<file path="src/rtl/control_unit.sv">
// Hardwired multi-cycle controller for the Mini SRC datapath: fetch plus per-opcode execute steps.
// Latency: one step per clock, 4..8 cycles per instruction including the 3-cycle fetch; no wait states.
// No backpressure: the datapath accepts every strobe in the cycle it is asserted.
//
// Ports:
//   clk, clr        rising-edge clock; asynchronous active-low reset (forces RST, all outputs 0)
//   opcode          IR[31:27] from the datapath, captured on the T2->T3 edge
//   CON_out         branch condition, only consulted in branch step T6
//   stop            halt request, only sampled on edges that would enter T0
//   run             high in T0..T7
//   remaining outputs are datapath register selects, loads, bus drivers and MDR input select
module control_unit (
  input  logic       clk,
  input  logic       clr,
  input  logic [4:0] opcode,
  input  logic       CON_out,
  input  logic       stop,
  output logic       run,
  output logic       Gra,
  output logic       Grb,
  output logic       Grc,
  output logic       R_enable,
  output logic       Rout,
  output logic       BAout,
  output logic [2:0] MDR_read,
  output logic       RAM_write,
  output logic       IncPC,
  output logic       CON_enable,
  output logic       MDR_enable,
  output logic       MAR_enable,
  output logic       HI_enable,
  output logic       LO_enable,
  output logic       Z_enable,
  output logic       Y_enable,
  output logic       PC_enable,
  output logic       IR_enable,
  output logic       InPort_enable,
  output logic       OutPort_enable,
  output logic       MDRout,
  output logic       PCout,
  output logic       Yout,
  output logic       ZLowout,
  output logic       ZHighout,
  output logic       LOout,
  output logic       HIout,
  output logic       Cout,
  output logic       InPortout
);

  localparam logic [3:0] S_RST  = 4'd0;
  localparam logic [3:0] S_T0   = 4'd1;
  localparam logic [3:0] S_T1   = 4'd2;
  localparam logic [3:0] S_T2   = 4'd3;
  localparam logic [3:0] S_T3   = 4'd4;
  localparam logic [3:0] S_T4   = 4'd5;
  localparam logic [3:0] S_T5   = 4'd6;
  localparam logic [3:0] S_T6   = 4'd7;
  localparam logic [3:0] S_T7   = 4'd8;
  localparam logic [3:0] S_HALT = 4'd9;

  logic [3:0] state;
  logic [3:0] state_nxt;
  logic [3:0] last_step;
  logic [4:0] op_q;

  // Opcode classes; anything not matched below behaves as nop.
  logic is_ld, is_ldi, is_st, is_alu3, is_imm, is_mul, is_un;
  logic is_br, is_jr, is_jal, is_in, is_out, is_mfhi, is_mflo, is_halt;

  assign is_ld   = (op_q == 5'd0);
  assign is_ldi  = (op_q == 5'd1);
  assign is_st   = (op_q == 5'd2);
  assign is_alu3 = (op_q >= 5'd3)  && (op_q <= 5'd10);
  assign is_imm  = (op_q >= 5'd11) && (op_q <= 5'd13);
  assign is_mul  = (op_q == 5'd14) || (op_q == 5'd15);
  assign is_un   = (op_q == 5'd16) || (op_q == 5'd17);
  assign is_br   = (op_q == 5'd18);
  assign is_jr   = (op_q == 5'd19);
  assign is_jal  = (op_q == 5'd20);
  assign is_in   = (op_q == 5'd21);
  assign is_out  = (op_q == 5'd22);
  assign is_mfhi = (op_q == 5'd23);
  assign is_mflo = (op_q == 5'd24);
  assign is_halt = (op_q == 5'd26);

  // Final execute step of the latched instruction.
  always_comb begin
    if (is_ld || is_st)                 last_step = S_T7;
    else if (is_mul || is_br)           last_step = S_T6;
    else if (is_alu3 || is_imm || is_ldi) last_step = S_T5;
    else if (is_un || is_jal || is_in)  last_step = S_T4;
    else                                last_step = S_T3;
  end

  always_comb begin
    state_nxt = S_RST;
    case (state)
      S_RST:  state_nxt = stop ? S_HALT : S_T0;
      S_T0:   state_nxt = S_T1;
      S_T1:   state_nxt = S_T2;
      S_T2:   state_nxt = S_T3;
      S_T3, S_T4, S_T5, S_T6, S_T7: begin
        if ((state == S_T3) && is_halt) state_nxt = S_HALT;
        else if (state == last_step)    state_nxt = stop ? S_HALT : S_T0;
        else                            state_nxt = state + 4'd1;
      end
      S_HALT: state_nxt = S_HALT;
      default: state_nxt = S_RST;
    endcase
  end

  always_ff @(posedge clk or negedge clr) begin
    if (!clr) begin
      state <= S_RST;
      op_q  <= 5'd0;
    end else begin
      state <= state_nxt;
      if (state == S_T2) op_q <= opcode;
    end
  end

  // Moore decode of state and latched opcode; only branch T6 also looks at CON_out.
  // RST and HALT fall through to the all-zero defaults.
  always_comb begin
    run = 1'b0; Gra = 1'b0; Grb = 1'b0; Grc = 1'b0; R_enable = 1'b0; Rout = 1'b0; BAout = 1'b0;
    MDR_read = 3'b000; RAM_write = 1'b0; IncPC = 1'b0; CON_enable = 1'b0;
    MDR_enable = 1'b0; MAR_enable = 1'b0; HI_enable = 1'b0; LO_enable = 1'b0; Z_enable = 1'b0;
    Y_enable = 1'b0; PC_enable = 1'b0; IR_enable = 1'b0; InPort_enable = 1'b0; OutPort_enable = 1'b0;
    MDRout = 1'b0; PCout = 1'b0; Yout = 1'b0; ZLowout = 1'b0; ZHighout = 1'b0;
    LOout = 1'b0; HIout = 1'b0; Cout = 1'b0; InPortout = 1'b0;
    case (state)
      S_T0: begin
        run = 1'b1; PCout = 1'b1; MAR_enable = 1'b1; IncPC = 1'b1; Z_enable = 1'b1;
      end
      S_T1: begin
        run = 1'b1; ZLowout = 1'b1; PC_enable = 1'b1; MDR_read = 3'b010; MDR_enable = 1'b1;
      end
      S_T2: begin
        run = 1'b1; MDRout = 1'b1; IR_enable = 1'b1;
      end
      S_T3: begin
        run = 1'b1;
        if (is_alu3 || is_imm) begin
          Grb = 1'b1; Rout = 1'b1; Y_enable = 1'b1;
        end else if (is_un) begin
          Grb = 1'b1; Rout = 1'b1; Z_enable = 1'b1;
        end else if (is_mul) begin
          Gra = 1'b1; Rout = 1'b1; Y_enable = 1'b1;
        end else if (is_ld || is_ldi || is_st) begin
          Grb = 1'b1; Rout = 1'b1; BAout = 1'b1; Y_enable = 1'b1;
        end else if (is_br) begin
          Gra = 1'b1; Rout = 1'b1; CON_enable = 1'b1;
        end else if (is_jr) begin
          Gra = 1'b1; Rout = 1'b1; PC_enable = 1'b1;
        end else if (is_jal) begin
          PCout = 1'b1; Grb = 1'b1; R_enable = 1'b1;   // link register sits in the rb field
        end else if (is_in) begin
          InPort_enable = 1'b1;
        end else if (is_out) begin
          Gra = 1'b1; Rout = 1'b1; OutPort_enable = 1'b1;
        end else if (is_mfhi) begin
          HIout = 1'b1; Gra = 1'b1; R_enable = 1'b1;
        end else if (is_mflo) begin
          LOout = 1'b1; Gra = 1'b1; R_enable = 1'b1;
        end
      end
      S_T4: begin
        run = 1'b1;
        if (is_alu3) begin
          Grc = 1'b1; Rout = 1'b1; Z_enable = 1'b1;
        end else if (is_imm || is_ld || is_ldi || is_st) begin
          Cout = 1'b1; Z_enable = 1'b1;
        end else if (is_un) begin
          ZLowout = 1'b1; Gra = 1'b1; R_enable = 1'b1;
        end else if (is_mul) begin
          Grb = 1'b1; Rout = 1'b1; Z_enable = 1'b1;
        end else if (is_br) begin
          PCout = 1'b1; Y_enable = 1'b1;
        end else if (is_jal) begin
          Gra = 1'b1; Rout = 1'b1; PC_enable = 1'b1;
        end else if (is_in) begin
          InPortout = 1'b1; Gra = 1'b1; R_enable = 1'b1;
        end
      end
      S_T5: begin
        run = 1'b1;
        if (is_alu3 || is_imm || is_ldi) begin
          ZLowout = 1'b1; Gra = 1'b1; R_enable = 1'b1;
        end else if (is_mul) begin
          ZLowout = 1'b1; LO_enable = 1'b1;
        end else if (is_ld || is_st) begin
          ZLowout = 1'b1; MAR_enable = 1'b1;
        end else if (is_br) begin
          Cout = 1'b1; Z_enable = 1'b1;
        end
      end
      S_T6: begin
        run = 1'b1;
        if (is_mul) begin
          ZHighout = 1'b1; HI_enable = 1'b1;
        end else if (is_ld) begin
          MDR_read = 3'b010; MDR_enable = 1'b1;
        end else if (is_st) begin
          Gra = 1'b1; Rout = 1'b1; MDR_read = 3'b001; MDR_enable = 1'b1;
        end else if (is_br && CON_out) begin
          ZLowout = 1'b1; PC_enable = 1'b1;
        end
      end
      S_T7: begin
        run = 1'b1;
        if (is_ld) begin
          MDRout = 1'b1; Gra = 1'b1; R_enable = 1'b1;
        end else if (is_st) begin
          RAM_write = 1'b1;
        end
      end
      default: ;
    endcase
  end

endmodule

</file>
<file path="config.mk">
export PLATFORM = ihp-sg13g2
export DESIGN_NAME = control_unit
export DESIGN_NICKNAME = d
export VERILOG_FILES = /design/src/rtl/control_unit.sv
export SDC_FILE = /design/constraint.sdc
export NUM_CORES = 1
export LEC_CHECK = 0
export ABC_CLOCK_PERIOD_IN_PS = 3000
export CAP_MARGIN = 20
export CORE_MARGIN = 20
export CORE_UTILIZATION = 45
export CTS_CLUSTER_DIAMETER = 60
export CTS_CLUSTER_SIZE = 7
export DETAILED_ROUTE_END_ITERATION = 16
export DONT_BUFFER_PORTS = 1
export SYNTH_ARGS = -nofsm -noshare
export SYNTH_HDL_FRONTEND = slang
export SYNTH_SLANG_ARGS = --single-unit
export TNS_END_PERCENT = 100
</file>
<file path="constraint.sdc">
create_clock -name clk -period 3 [get_ports clk]
set_clock_uncertainty 0.15 [all_clocks]
set_input_delay 0.15 -clock clk [delete_from_list [all_inputs] [get_ports clk]]
set_output_delay 0.15 -clock clk [all_outputs]
set_load 0.05 [all_outputs]
</file>
---- Word level (Yosys, flattened, before mapping) ----
Cells that the tools add are included.
storage, ports and cells
  logic and storage cells ................. 243
  register bits ........................... 9
  bits of input ports ..................... 9
cells by class
  equality and inequality tests ........... 24
  reduce and logical (&&, ||, !) cells .... 21
  $lt $le $gt $ge ......................... 4
  $add $sub $neg .......................... 1
  multiplexer cells ....................... 191
operators by type and width
  kind                                                               number
  two-way mux 1 bit                                                  168
  equality test 5 bit, second input constant                         10
  one-hot mux 4 bit (6 select lines)                                 1
  equality test 4 x 3 -> 1 bit, second input constant                4
  two-way mux 4 bit                                                  4
  one-hot mux 1 bit (4 select lines)                                 4
  logical OR 1 bit                                                   13
  one-hot mux 1 bit (2 select lines)                                 6
  equality test 5 x 4 -> 1 bit, second input constant                2
  less-or-equal comparator 5 x 4 -> 1 bit, second input constant     2
  equality test 4 x 2 -> 1 bit, second input constant                2
  equality test 4 bit, second input constant                         2
  two-way mux 2 bit                                                  4
  OR reduction 8 bit                                                 1
  one-hot mux 1 bit (3 select lines)                                 2
  equality test 5 x 1 -> 1 bit, second input constant                1
  equality test 5 x 2 -> 1 bit, second input constant                1
  greater-or-equal comparator 5 x 2 -> 1 bit, second input constant  1
  greater-or-equal comparator 5 x 4 -> 1 bit, second input constant  1
  logical NOT 5 bit                                                  1
  one-hot mux 1 bit (5 select lines)                                 1
  OR reduction 5 bit                                                 1
  adder 4 x 1 -> 4 bit, second input constant                        1
  equality test 4 x 1 -> 1 bit, second input constant                1
  4 further kinds                                                    7

---- Longest topological paths before layout ----
Gate-level depths: netlist (run 1).
  depth after elaboration ................. 13
  depth in mapped cells ................... 7

---- Worst setup path before layout (run 1) ----
No wires, ideal clock.
  path kind ............................... reg2out
  from .................................... register op_q[0]
  to ...................................... output Rout
  data required time ...................... 2.700 ns
  buffers on the path ..................... 2
  arrival time ............................ 1.485 ns
  stages on the path, launching flop included .. 7
  slack ................................... 1.215 ns
  cell sequence ........................... dfrbpq_1 > buf_8 > buf_1 > a21oi_1 > xnor2_1 > nor3_1 > or3_1
between the ends
  longest elaborated chain between the ends .. 11
RTL lines
  item                                  line  RTL
  start, declared                       64    logic [4:0] op_q;
  start signal, assigned                118   if (state == S_T2) op_q <= opcode;
  equality test 5 bit                   81    assign is_out = (op_q == 5'd22);
  two-way mux 1 bit                     159   end else if (is_out) begin
  two-way mux 1 bit                     157   end else if (is_in) begin
  two-way mux 1 bit                     155   end else if (is_jal) begin
  two-way mux 1 bit                     153   end else if (is_jr) begin
  two-way mux 1 bit                     151   end else if (is_br) begin
  two-way mux 1 bit                     149   end else if (is_ld || is_ldi || is_st) begin
  two-way mux 1 bit                     147   end else if (is_mul) begin
  two-way mux 1 bit                     145   end else if (is_un) begin
  two-way mux 1 bit                     143   if (is_alu3 || is_imm) begin
  one-hot mux 1 bit (3 select lines) *  131   case (state)
  end, declared                         23    output logic Rout,
Mark *: on every way between the ends. The rest lies on a longest branch, timed or not.

---- Worst setup path after layout (run 1) ----
  from .................................... register state[2]
  to ...................................... output Gra
between the ends
  longest elaborated chain between the ends .. 2
RTL lines
  item                                                                 line  RTL
  start, declared                                                      61    logic [3:0] state;
  start signal, assigned                                               117   state <= state_nxt;
  equality test 4 bit or equality test 4 x 3 -> 1 bit (tied branches)  131
  one-hot mux 1 bit (5 select lines) *                                 131
  end, declared                                                        19    output logic Gra,
Marked as above.

==> impl_results.md, run 1 <==
- Vias after detailed routing: 1391
- Post-route ant nets: 0
- Gr ovfl total: 0
- Share of cells above drive strength 1: 3.90%
- Area of the core: 4470 µm²
- Switching Fraction: 16.9%
- Nets: 215
- Worst-Skew Late Latency: 0.17 ns
- I/O Buffers: 0
- Internal Power: 199 µW
- Initial Util: 49.2%
- Combinational share of power: 8.4%
- P_sw: 40.5 µW
- Filler cells: 285
- Worst VDD drop: 1660 µV
- CP Capture Type: output pin
- Hold Crit Class: primary input to flop
- Sequential power share: 64.3%
- Fin crit share: 67.5%
- Crit-path max FO: 8
- Main synth FF type: dfrbpq_1
- Fin cells: 205
- YS warnings: 1
- Arr. time, crit path: 1.73 ns
- DR DRC count: 0
- Routed WL per cell: 26.9 µm
- CTS tree: built
- Mapped Cells: 185
- Die area: 12100 µm²
- # diodes: 0
- PD cells: 103 nW/µm²
- Post-DP HPWL: 4.45 mm
- Critical Path RT: 2.70 ns
- Final setup fails: 0
- GRT Util Overall: 6.28%
- Syn Area/Cell: 11.9 µm²
- Final hold viol count: 0
- Clk sinks: 9
- Max Cap Viol: 0
- Cts repair resizes: 0
- Global-route wire length before repair: 8.83 mm
- Setup TNS: 0 ns
- Die X: 110 µm
- Vias per cell: 6.79
- RSZ-0062 raised after global routing: false
- Status: completed
- Leakage: 141 nW
- Placer Congestion: 0.494
- P&R area growth vs syn: 5.02%
- # placed instances: 194
- WL final: 5.52 mm
- Sequential share of the synthesized area: 20.0%
- CTS buffer count: 3
- Synth Register Bits: 9
- Root buf cell: buf_4
- Clock slew at reported path FFs: 0.04 ns
- Pins over their fanout limit: 0
- Vias in the first global route: 1369
- Tap cell count: 0
- Setup CP Type: flop to output pin
- Startpoint Class: flop
- Drt pass-1 iters: 4
- Crit path time final: 2.03 ns
- Initial DRC Count: 109
- Die Span Y: 110 µm
- Achievable Freq: 494 MHz
- Max clock buf depth: 2
- Mapped cell area: 2200 µm²
- H-tree levels: 1
- Initial antenna violation count: 0
- Worst-Margin Slew: 0.707 ns
- Clock network fraction of total power: 27.3%
- Largest net degree at the start of global routing: 10
- Netlist cell types: 33
- I/O Pins: 41
- Row cnt: 17
- Final Max Slew Viols: 0
- Slew HR: 71.8%
## cell usage after synthesis, types with 4 or more instances
library cell  number  share of area, %
a21oi_1           12               4.9
a22oi_1            6               3.0
buf_1             11               3.6
dfrbpq_1           9                20
inv_1              8               2.0
mux2_1             5               4.1
nand2_1           17               5.6
nand2b_1          11               4.5
nand3_1           10               4.1
nand4_1            5               2.5
nor2_1            20               6.6
nor2b_1            4               1.6
nor3_1            11               4.5
nor4_1             6               3.0
o21ai_1           14               5.8
or2_1              5               2.1
xnor2_1            4               2.6
## cell type report
cell class                      instances  area [µm²]  share of cell area (%)
Clock inverter                          1        5.44                   0.235
Clock buffer                            3        43.5                    1.88
Inverter                                9        54.4                    2.35
Timing Repair Buffer                   32         287                    12.4
Multi-Input combinational cell        149        1470                    63.5
Tie cell                                2        14.5                   0.627
Sequential cell                         9         441                    19.1
## power groups by stage
stage / registers [mW] / logic (mW) / clock network (mW)
floorplan: 0.155 / 0.0156 / 0
global placement: 0.156 / 0.0130 / 0
detailed placement: 0.156 / 0.0132 / 0
CTS: 0.154 / 0.0195 / 0.0648
global route: 0.154 / 0.0221 / 0.0698
finish: 0.154 / 0.0201 / 0.0653
## timing repair
item,CTS,global route
hold buffers,6,0
endpoints found under the hold margin,14,0
setup buffers,0,0
endpoints found under the setup margin,0,0
## routing by layer
metal	up-vias	share of wire, %	routed length [µm]	global-route usage, %
Metal5	-	0	0	0
Metal4	0	4.4	241	0
Metal3	59	41	2270	8.66
Metal2	648	55	3010	17.7
Metal1	684	-	-	-
## through the flow
stage	hold WS (ns)	util [%]	cell area (µm²)	setup slack, ns	power (mW)
after detailed placement	0.101	48.3	2160	1.19	0.169
after global routing	0.102	51.7	2310	0.870	0.246
after global placement	0.101	48.3	2160	1.21	0.169
after CTS	0.0875	51.6	2310	1.00	0.238
final	0.0888	51.7	2310	0.975	0.239
after floorplan	0.0956	-	2210	1.22	0.171
## cell families after synthesis
kind of cell	synth area share, %
AND/OR/NAND/NOR	41.8
AO/OA/AOI/OAI	17.5
buffers and inverters	13.0
flip-flops	20.0
XOR/XNOR	3.30
multiplexers	4.12
other	0.330
## critical path: stages, from the launching register on
cell and delay [ns]:
dfrbpq_1 0.25, buf_1 0.18, nor2b_1 0.27, and2_1 0.18
nand4_1 0.22, a21oi_1 0.14, a221oi_1 0.08, nand2b_1 0.23
## state kept, by name, indices dropped and copies added, names as in the netlist
name,count
op_q,5
state,4
## path summary, 6_finish.rpt
| kind | slack [ns] | cells after the start | to | startpoint |
|---|---|---|---|---|
| min in group asynchronous | 0.32 | 1 | op_q[4] | clr |
| worst max-delay path | 0.97 | 7 | Gra | state[2] |
| max in group asynchronous | 2.09 | 2 | state[3] | clr |
| worst min-delay path | 0.09 | 3 | state[3] | stop |
| worst min register to register | 0.20 | 1 | state[2] | state[3] |
| worst max register to register | 1.31 | 7 | state[3] | op_q[2] |
## cell usage in the layout, fill, tap and decap left out, drive strengths merged, types with 9 or more instances in the layout
master | Yosys | routed
buf | 17 | 29
nor2 | 20 | 20
nand2 | 18 | 18
o21ai | 14 | 14
a21oi | 13 | 13
nand2b | 11 | 11
nor3 | 11 | 11
nand3 | 10 | 10
inv | 9 | 10
dfrbpq | 9 | 9
Power figures use the tool's default switching activity.
==> run 2: changes to the inputs <==
--- a/config.mk
+++ b/config.mk
@@ -5,7 +5,7 @@
 export SDC_FILE = /design/constraint.sdc
 export NUM_CORES = 1
 export LEC_CHECK = 0
-export ABC_CLOCK_PERIOD_IN_PS = 3000
+export ABC_CLOCK_PERIOD_IN_PS = 2000
 export CAP_MARGIN = 20
 export CORE_MARGIN = 20
 export CORE_UTILIZATION = 45
==> constraint.sdc (replaced) <==
create_clock -name clk -period 2 [get_ports clk]
set_clock_uncertainty 0.15 [all_clocks]
set_input_delay 0.1 -clock clk [delete_from_list [all_inputs] [get_ports clk]]
set_output_delay 0.1 -clock clk [all_outputs]
set_load 0.05 [all_outputs]
==> impl_results.md, run 2 (synthesized netlist as in run 1, its figures left out) <==
- Max clock buf depth: 2 (unchanged)
- Largest stage delay, worst path: 0.27 ns (about the same)
- Hold Crit Class: primary input to flop (unchanged)
- Root buf cell: buf_4 (unchanged)
- Initial Util: 49.2% (unchanged)
- Worst VDD drop: 2390 µV (was 1660 µV)
- GRT Util Overall: 6.36% (was 6.28%)
- Largest register FFs: 5 (unchanged)
- Area of the core: 4470 µm² (unchanged)
- Pins over their fanout limit: 0 (unchanged)
- Post-DP HPWL: 4.52 mm (was 4.45 mm)
- Post-route ant nets: 0 (unchanged)
- Worst-Skew Late Latency: 0.17 ns (about the same)
- Biggest register: op_q (unchanged)
- Die area: 12100 µm² (unchanged)
- # diodes: 0 (unchanged)
- Clk sinks: 9 (unchanged)
- Worst-Margin Slew: 0.472 ns (was 0.707 ns)
- Final Max Slew Viols: 0 (unchanged)
- Leakage: 136 nW (was 141 nW)
- Setup CP Type: flop to output pin (unchanged)
- Arr. time, crit path: 1.57 ns (was 1.73 ns)
- Fin crit share: 90.9%
- Final hold viol count: 0 (unchanged)
- Final setup fails: 0 (unchanged)
- Setup TNS: 0 ns (unchanged)
- Tap cell count: 0 (unchanged)
- Status: completed (unchanged)
- Setup bufs post-CTS: 0 (unchanged)
- CTS buffer count: 3 (unchanged)
- Global-route wire length before repair: 8.74 mm (was 8.83 mm)
- Drt pass-1 iters: 4 (unchanged)
- Crit-path max FO: 8 (unchanged)
- I/O Buffers: 0 (unchanged)
- CTS tree: built (unchanged)
- Critical Path RT: 1.75 ns (was 2.70 ns)
- P&R area growth vs syn: 11.9% (was 5.02%)
- H-tree levels: 1 (unchanged)
- Die Span Y: 110 µm (unchanged)
- Row cnt: 17 (unchanged)
- Most frequent cells in the layout: buf_1, nor2_1, nand2_1 (unchanged)
- PD cells: 147 nW/µm² (was 103 nW/µm²)
- DR DRC count: 0 (unchanged)
- CTS Hold Bufs: 6 (unchanged)
- Nets: 233 (was 215)
- Gr ovfl total: 0 (unchanged)
- Placer Congestion: 0.502 (was 0.494)
- Slowest CP cell: nor2b_1 (unchanged)
- WL final: 5.65 mm (was 5.52 mm)
- Routed WL per cell: 25.3 µm (was 26.9 µm)
- Finished Core Util: 55.1% (was 51.7%)
- R2R cell count: 7 (unchanged)
- I/O Pins: 41 (unchanged)
- Startpoint Class: flop (unchanged)
- Max Cap Viol: 0 (unchanged)
- Hold-critical path depth: 3 (unchanged)
- CP Capture Type: output pin (unchanged)
- Initial DRC Count: 159 (was 109)
- Achievable Freq: 550 MHz
- Slew HR: 81.2% (was 71.8%)
- Filler cells: 269 (was 285)
- Share of cells above drive strength 1: 4.93% (was 3.90%)
- Largest net degree at the start of global routing: 10 (unchanged)
- Die X: 110 µm (unchanged)
- Largest regs: op_q: 5 flops, state: 4 flops (unchanged)
- Vias after detailed routing: 1441 (was 1391)
- Vias per cell: 6.46 (was 6.79)
- Cts repair resizes: 0 (unchanged)
- Initial antenna violation count: 0 (unchanged)
- RSZ-0062 raised after global routing: false (unchanged)
- CP cell instances: buf_1 -> nor2b_1 -> and2_1 -> nand4_1 -> a21oi_1 -> a221oi_1 -> nand2b_1 (unchanged)
- Clock slew at reported path FFs: 0.04 ns (about the same)
- Crit path time final: 1.82 ns
- Most common cell after layout, fill and taps aside: buf_1 (unchanged)
- Vias in the first global route: 1376 (was 1369)
[run 2: cell types whose count changed in the layout (fill, tap and decap cells not counted), sizes merged]
cell / before / now
buf: 29 / 47
[run 2: path summary, 6_finish.rpt]
kind,startpoint,to,slack [ns]
worst max-delay path,state[2],Gra,0.18
worst min-delay path,stop,state[3],0.03
worst max register to register,op_q[2],state[3],0.36
worst min register to register,op_q[4],op_q[4],0.17
max in group asynchronous,clr,op_q[4],1.11
min in group asynchronous,clr,state[3],0.28
[run 2: where the power goes]
part / internal [mW] / switching, mW / total [mW]
logic: 0.0133 / 0.0184 / 0.0318
clock network: 0.0565 / 0.0436 / 0.100
registers: 0.229 / 0.00145 / 0.230
total: 0.299 / 0.0635 / 0.362
[run 2: layout make-up]
type | count | area, µm² | share of cell area [%]
inverter | 9 | 54.4 | 2.21
clock buffer | 3 | 43.5 | 1.77
sequential | 9 | 441 | 17.9
timing repair buffer | 50 | 437 | 17.7
tie | 2 | 14.5 | 0.589
multi-input combinational | 149 | 1470 | 59.6
clock inverter | 1 | 5.44 | 0.221
[run 2: through the flow]
step | setup slack (ns) | area (µm²) | hold WS, ns | std cells | power (mW)
after detailed placement | 0.396 | 2310 | 0.0526 | 212 | 0.254
final | 0.183 | 2460 | 0.0250 | 223 | 0.362
after floorplan | 0.265 | 2210 | 0.0456 | 186 | 0.256
after CTS | 0.206 | 2460 | 0.0220 | 222 | 0.361
after global routing | 0.0713 | 2460 | 0.0556 | 223 | 0.370
after global placement | 0.423 | 2310 | 0.0490 | 212 | 0.254
[run 2: worst max-delay path, delay by kind of cell, from the launching register on]
kind	cells	cell delay [ns]
flip-flops	1	0.18
AND/OR/NAND/NOR	4	0.88
AO/OA/AOI/OAI	2	0.21
buffers and inverters	1	0.14
[run 2: layer usage]
| metal | wire length (µm) | vias up | global-route usage (%) |
|---|---|---|---|
| Metal2 | 3130 | 661 | 17.8 |
| Metal4 | 212 | 0 | 0.118 |
| Metal1 | - | 723 | - |
| Metal5 | 0 | - | 0 |
| Metal3 | 2310 | 57 | 8.77 |
==> run 3: changes to the inputs <==
--- a/config.mk
+++ b/config.mk
@@ -13,6 +13,7 @@
 export CTS_CLUSTER_SIZE = 7
 export DETAILED_ROUTE_END_ITERATION = 16
 export DONT_BUFFER_PORTS = 1
+export PLACE_DENSITY = 0.66
 export SYNTH_ARGS = -nofsm -noshare
 export SYNTH_HDL_FRONTEND = slang
 export SYNTH_SLANG_ARGS = --single-unit
==> impl_results.md, run 3 (synthesized netlist as in run 1, its figures left out) <==
- Critical Path RT: 1.75 ns (about the same)
- Worst hold endpoint: state[3] (unchanged)
- CTS tree: built (unchanged)
- Initial antenna violation count: 0 (unchanged)
- Fin crit share: 88.2% (was 90.9%)
- Worst VDD drop: 1660 µV (was 2390 µV)
- Metal4 WL: 272 µm (was 212 µm)
- Post-DP HPWL: 4.55 mm (was 4.52 mm)
- P_sw: 61.6 µW (was 63.5 µW)
- Tap cell count: 0 (unchanged)
- # placed instances: 214 (was 212)
- Switching Fraction: 17.1% (was 17.5%)
- Global-route wire length before repair: 8.96 mm (was 8.74 mm)
- Max Cap Viol: 0 (unchanged)
- Routed WL per cell: 24.8 µm (was 25.3 µm)
- Clock slew at reported path FFs: 0.04 ns (about the same)
- Gr ovfl total: 0 (unchanged)
- Startpoint Class: flop (unchanged)
- R2R cell count: 7 (unchanged)
- Root buf cell: buf_4 (unchanged)
- Cell mode on critical path: nand2b_1
- Worst-Margin Slew: 0.458 ns (was 0.472 ns)
- R2R setup slack: 0.34 ns (was 0.36 ns)
- Most frequent cells in the layout: buf_1, nor2_1, nand2_1 (unchanged)
- Setup CP Type: flop to output pin (unchanged)
- Pins over their fanout limit: 0 (unchanged)
- P&R area growth vs syn: 12.5% (was 11.9%)
- Most common cell after layout, fill and taps aside: buf_1 (unchanged)
- Area of the core: 4470 µm² (unchanged)
- Final instance area: 2480 µm² (was 2460 µm²)
- CP cell instances: buf_1 -> nand2b_1 -> nor2_1 -> nand3_1 -> o21ai_1 -> nand2b_1 (was buf_1 -> nor2b_1 -> and2_1 -> nand4_1 -> a21oi_1 -> a221oi_1 -> nand2b_1)
- Sequential power share: 63.9% (was 63.6%)
- Largest register FFs: 5 (unchanged)
- Internal Power: 299 µW (about the same)
- Final Max Slew Viols: 0 (unchanged)
- Initial DRC Count: 97 (was 159)
- I/O Buffers: 0 (unchanged)
- Finished Core Util: 55.4% (was 55.1%)
- WL Metal3: 2.55 mm (was 2.31 mm)
- Vias after detailed routing: 1464 (was 1441)
- # diodes: 0 (unchanged)
- PD cells: 145 nW/µm² (was 147 nW/µm²)
- RSZ-0062 raised after global routing: false (unchanged)
- Cts repair resizes: 0 (unchanged)
- Row cnt: 17 (unchanged)
- Drt pass-1 iters: 4 (unchanged)
- Initial Util: 49.2% (unchanged)
- Largest regs: op_q: 5 flops, state: 4 flops (unchanged)
- Largest net degree at the start of global routing: 10 (unchanged)
- Die Span Y: 110 µm (unchanged)
- Slew HR: 81.7% (was 81.2%)
- Worst-Skew Late Latency: 0.16 ns (was 0.17 ns)
- Final hold viol count: 0 (unchanged)
- Achievable Freq: 567 MHz (was 550 MHz)
- WL final: 5.58 mm (was 5.65 mm)
- CTS buffer count: 3 (unchanged)
- WHS: 0.0183 ns (was 0.0250 ns)
- Hold Crit Class: primary input to flop (unchanged)
- Fin cells: 225 (was 223)
- Setup TNS: 0 ns (unchanged)
- I/O Pins: 41 (unchanged)
- Clk sinks: 9 (unchanged)
- Crit-path max FO: 8 (unchanged)
- Biggest register: op_q (unchanged)
- Share of cells above drive strength 1: 4.89% (was 4.93%)
- Combinational share of power: 8.9% (was 8.8%)
- Clock network fraction of total power: 27.2% (was 27.7%)
- Die X: 110 µm (unchanged)
- Final setup fails: 0 (unchanged)
- Filler cells: 302 (was 269)
- Vias per cell: 6.51 (was 6.46)
- Setup WS post-layout: 0.236 ns (was 0.183 ns)
- R2R Path End: state[3] (unchanged)
- Status: completed (unchanged)
- DR DRC count: 0 (unchanged)
- Crit path time final: 1.76 ns (was 1.82 ns)
- GRT Util Overall: 6.42% (was 6.36%)
- Die area: 12100 µm² (unchanged)
- Post-route ant nets: 0 (unchanged)
- Hold path startpoint: stop (unchanged)
- Vias in the first global route: 1431 (was 1376)
- Max clock buf depth: 2 (unchanged)
- Leakage: 128 nW (was 136 nW)
- Arr. time, crit path: 1.51 ns (was 1.57 ns)
- Overall power: 361 µW (was 362 µW)
- Pre-CTS WS: 0.376 ns (was 0.396 ns)
- CP Capture Type: output pin (unchanged)
- Wire length on Metal2: 2.76 mm (was 3.13 mm)
- Largest stage delay, worst path: 0.26 ns (was 0.27 ns)
- Hold-critical path depth: 3 (unchanged)
- Placed instance area: 2320 µm² (was 2310 µm²)
- Placer Congestion: 0.540 (was 0.502)
- Nets: 235 (was 233)
- Worst r2r src: state[2] (was op_q[2])
- Slowest CP cell: dfrbpq_1 (was nor2b_1)
- H-tree levels: 1 (unchanged)
## run 3: power groups by stage
stage / combinational [mW] / clock [mW] / sequential, mW
after floorplan: 0.0234 / 0 / 0.232
after global placement: 0.0212 / 0 / 0.233
after detailed placement: 0.0214 / 0 / 0.233
after CTS: 0.0307 / 0.0985 / 0.230
after global routing: 0.0348 / 0.105 / 0.230
final: 0.0320 / 0.0982 / 0.230
## run 3: area by class of cell
cell class	count	area, µm²	share of cell area (%)
Tie cell	2	14.5	0.586
Clock inverter	1	5.44	0.220
Inverter	9	54.4	2.20
Clock buffer	3	43.5	1.76
Multi-Input combinational cell	149	1470	59.2
Timing Repair Buffer	52	452	18.2
Sequential cell	9	441	17.8
## run 3: metal layers
layer / track usage [%] / share of wire [%] / vias to the layer above
Metal3: 9.87 / 46 / 58
Metal4: 0 / 4.9 / 0
Metal1: - / - / 733
Metal5: 0 / 0 / -
Metal2: 16.7 / 50 / 673
## run 3: worst max-delay path by stage
stage / startpoint / end / slack (ns) / cells past startpoint
after global placement: state[2] / state[3] / 0.42 / 7
final: state[2] / Grb / 0.24 / 6
after CTS: state[2] / Grb / 0.25 / 6
after global routing: state[2] / Grb / 0.11 / 6
after detailed placement: state[2] / state[3] / 0.38 / 7
after floorplan: op_q[0] / Rout / 0.27 / 6
## run 3: worst max-delay path, delay by kind of cell (launching register included)
kind            cells  cell delay, ns
compound gates      1            0.07
buf+inv             1            0.18
flops               1            0.26
simple gates        4            0.84
## run 3: timing repair
action,CTS,global route
hold buffers,6,0
endpoints found under the hold margin,14,0
setup endpoints to repair,0,0
setup buffers,0,0
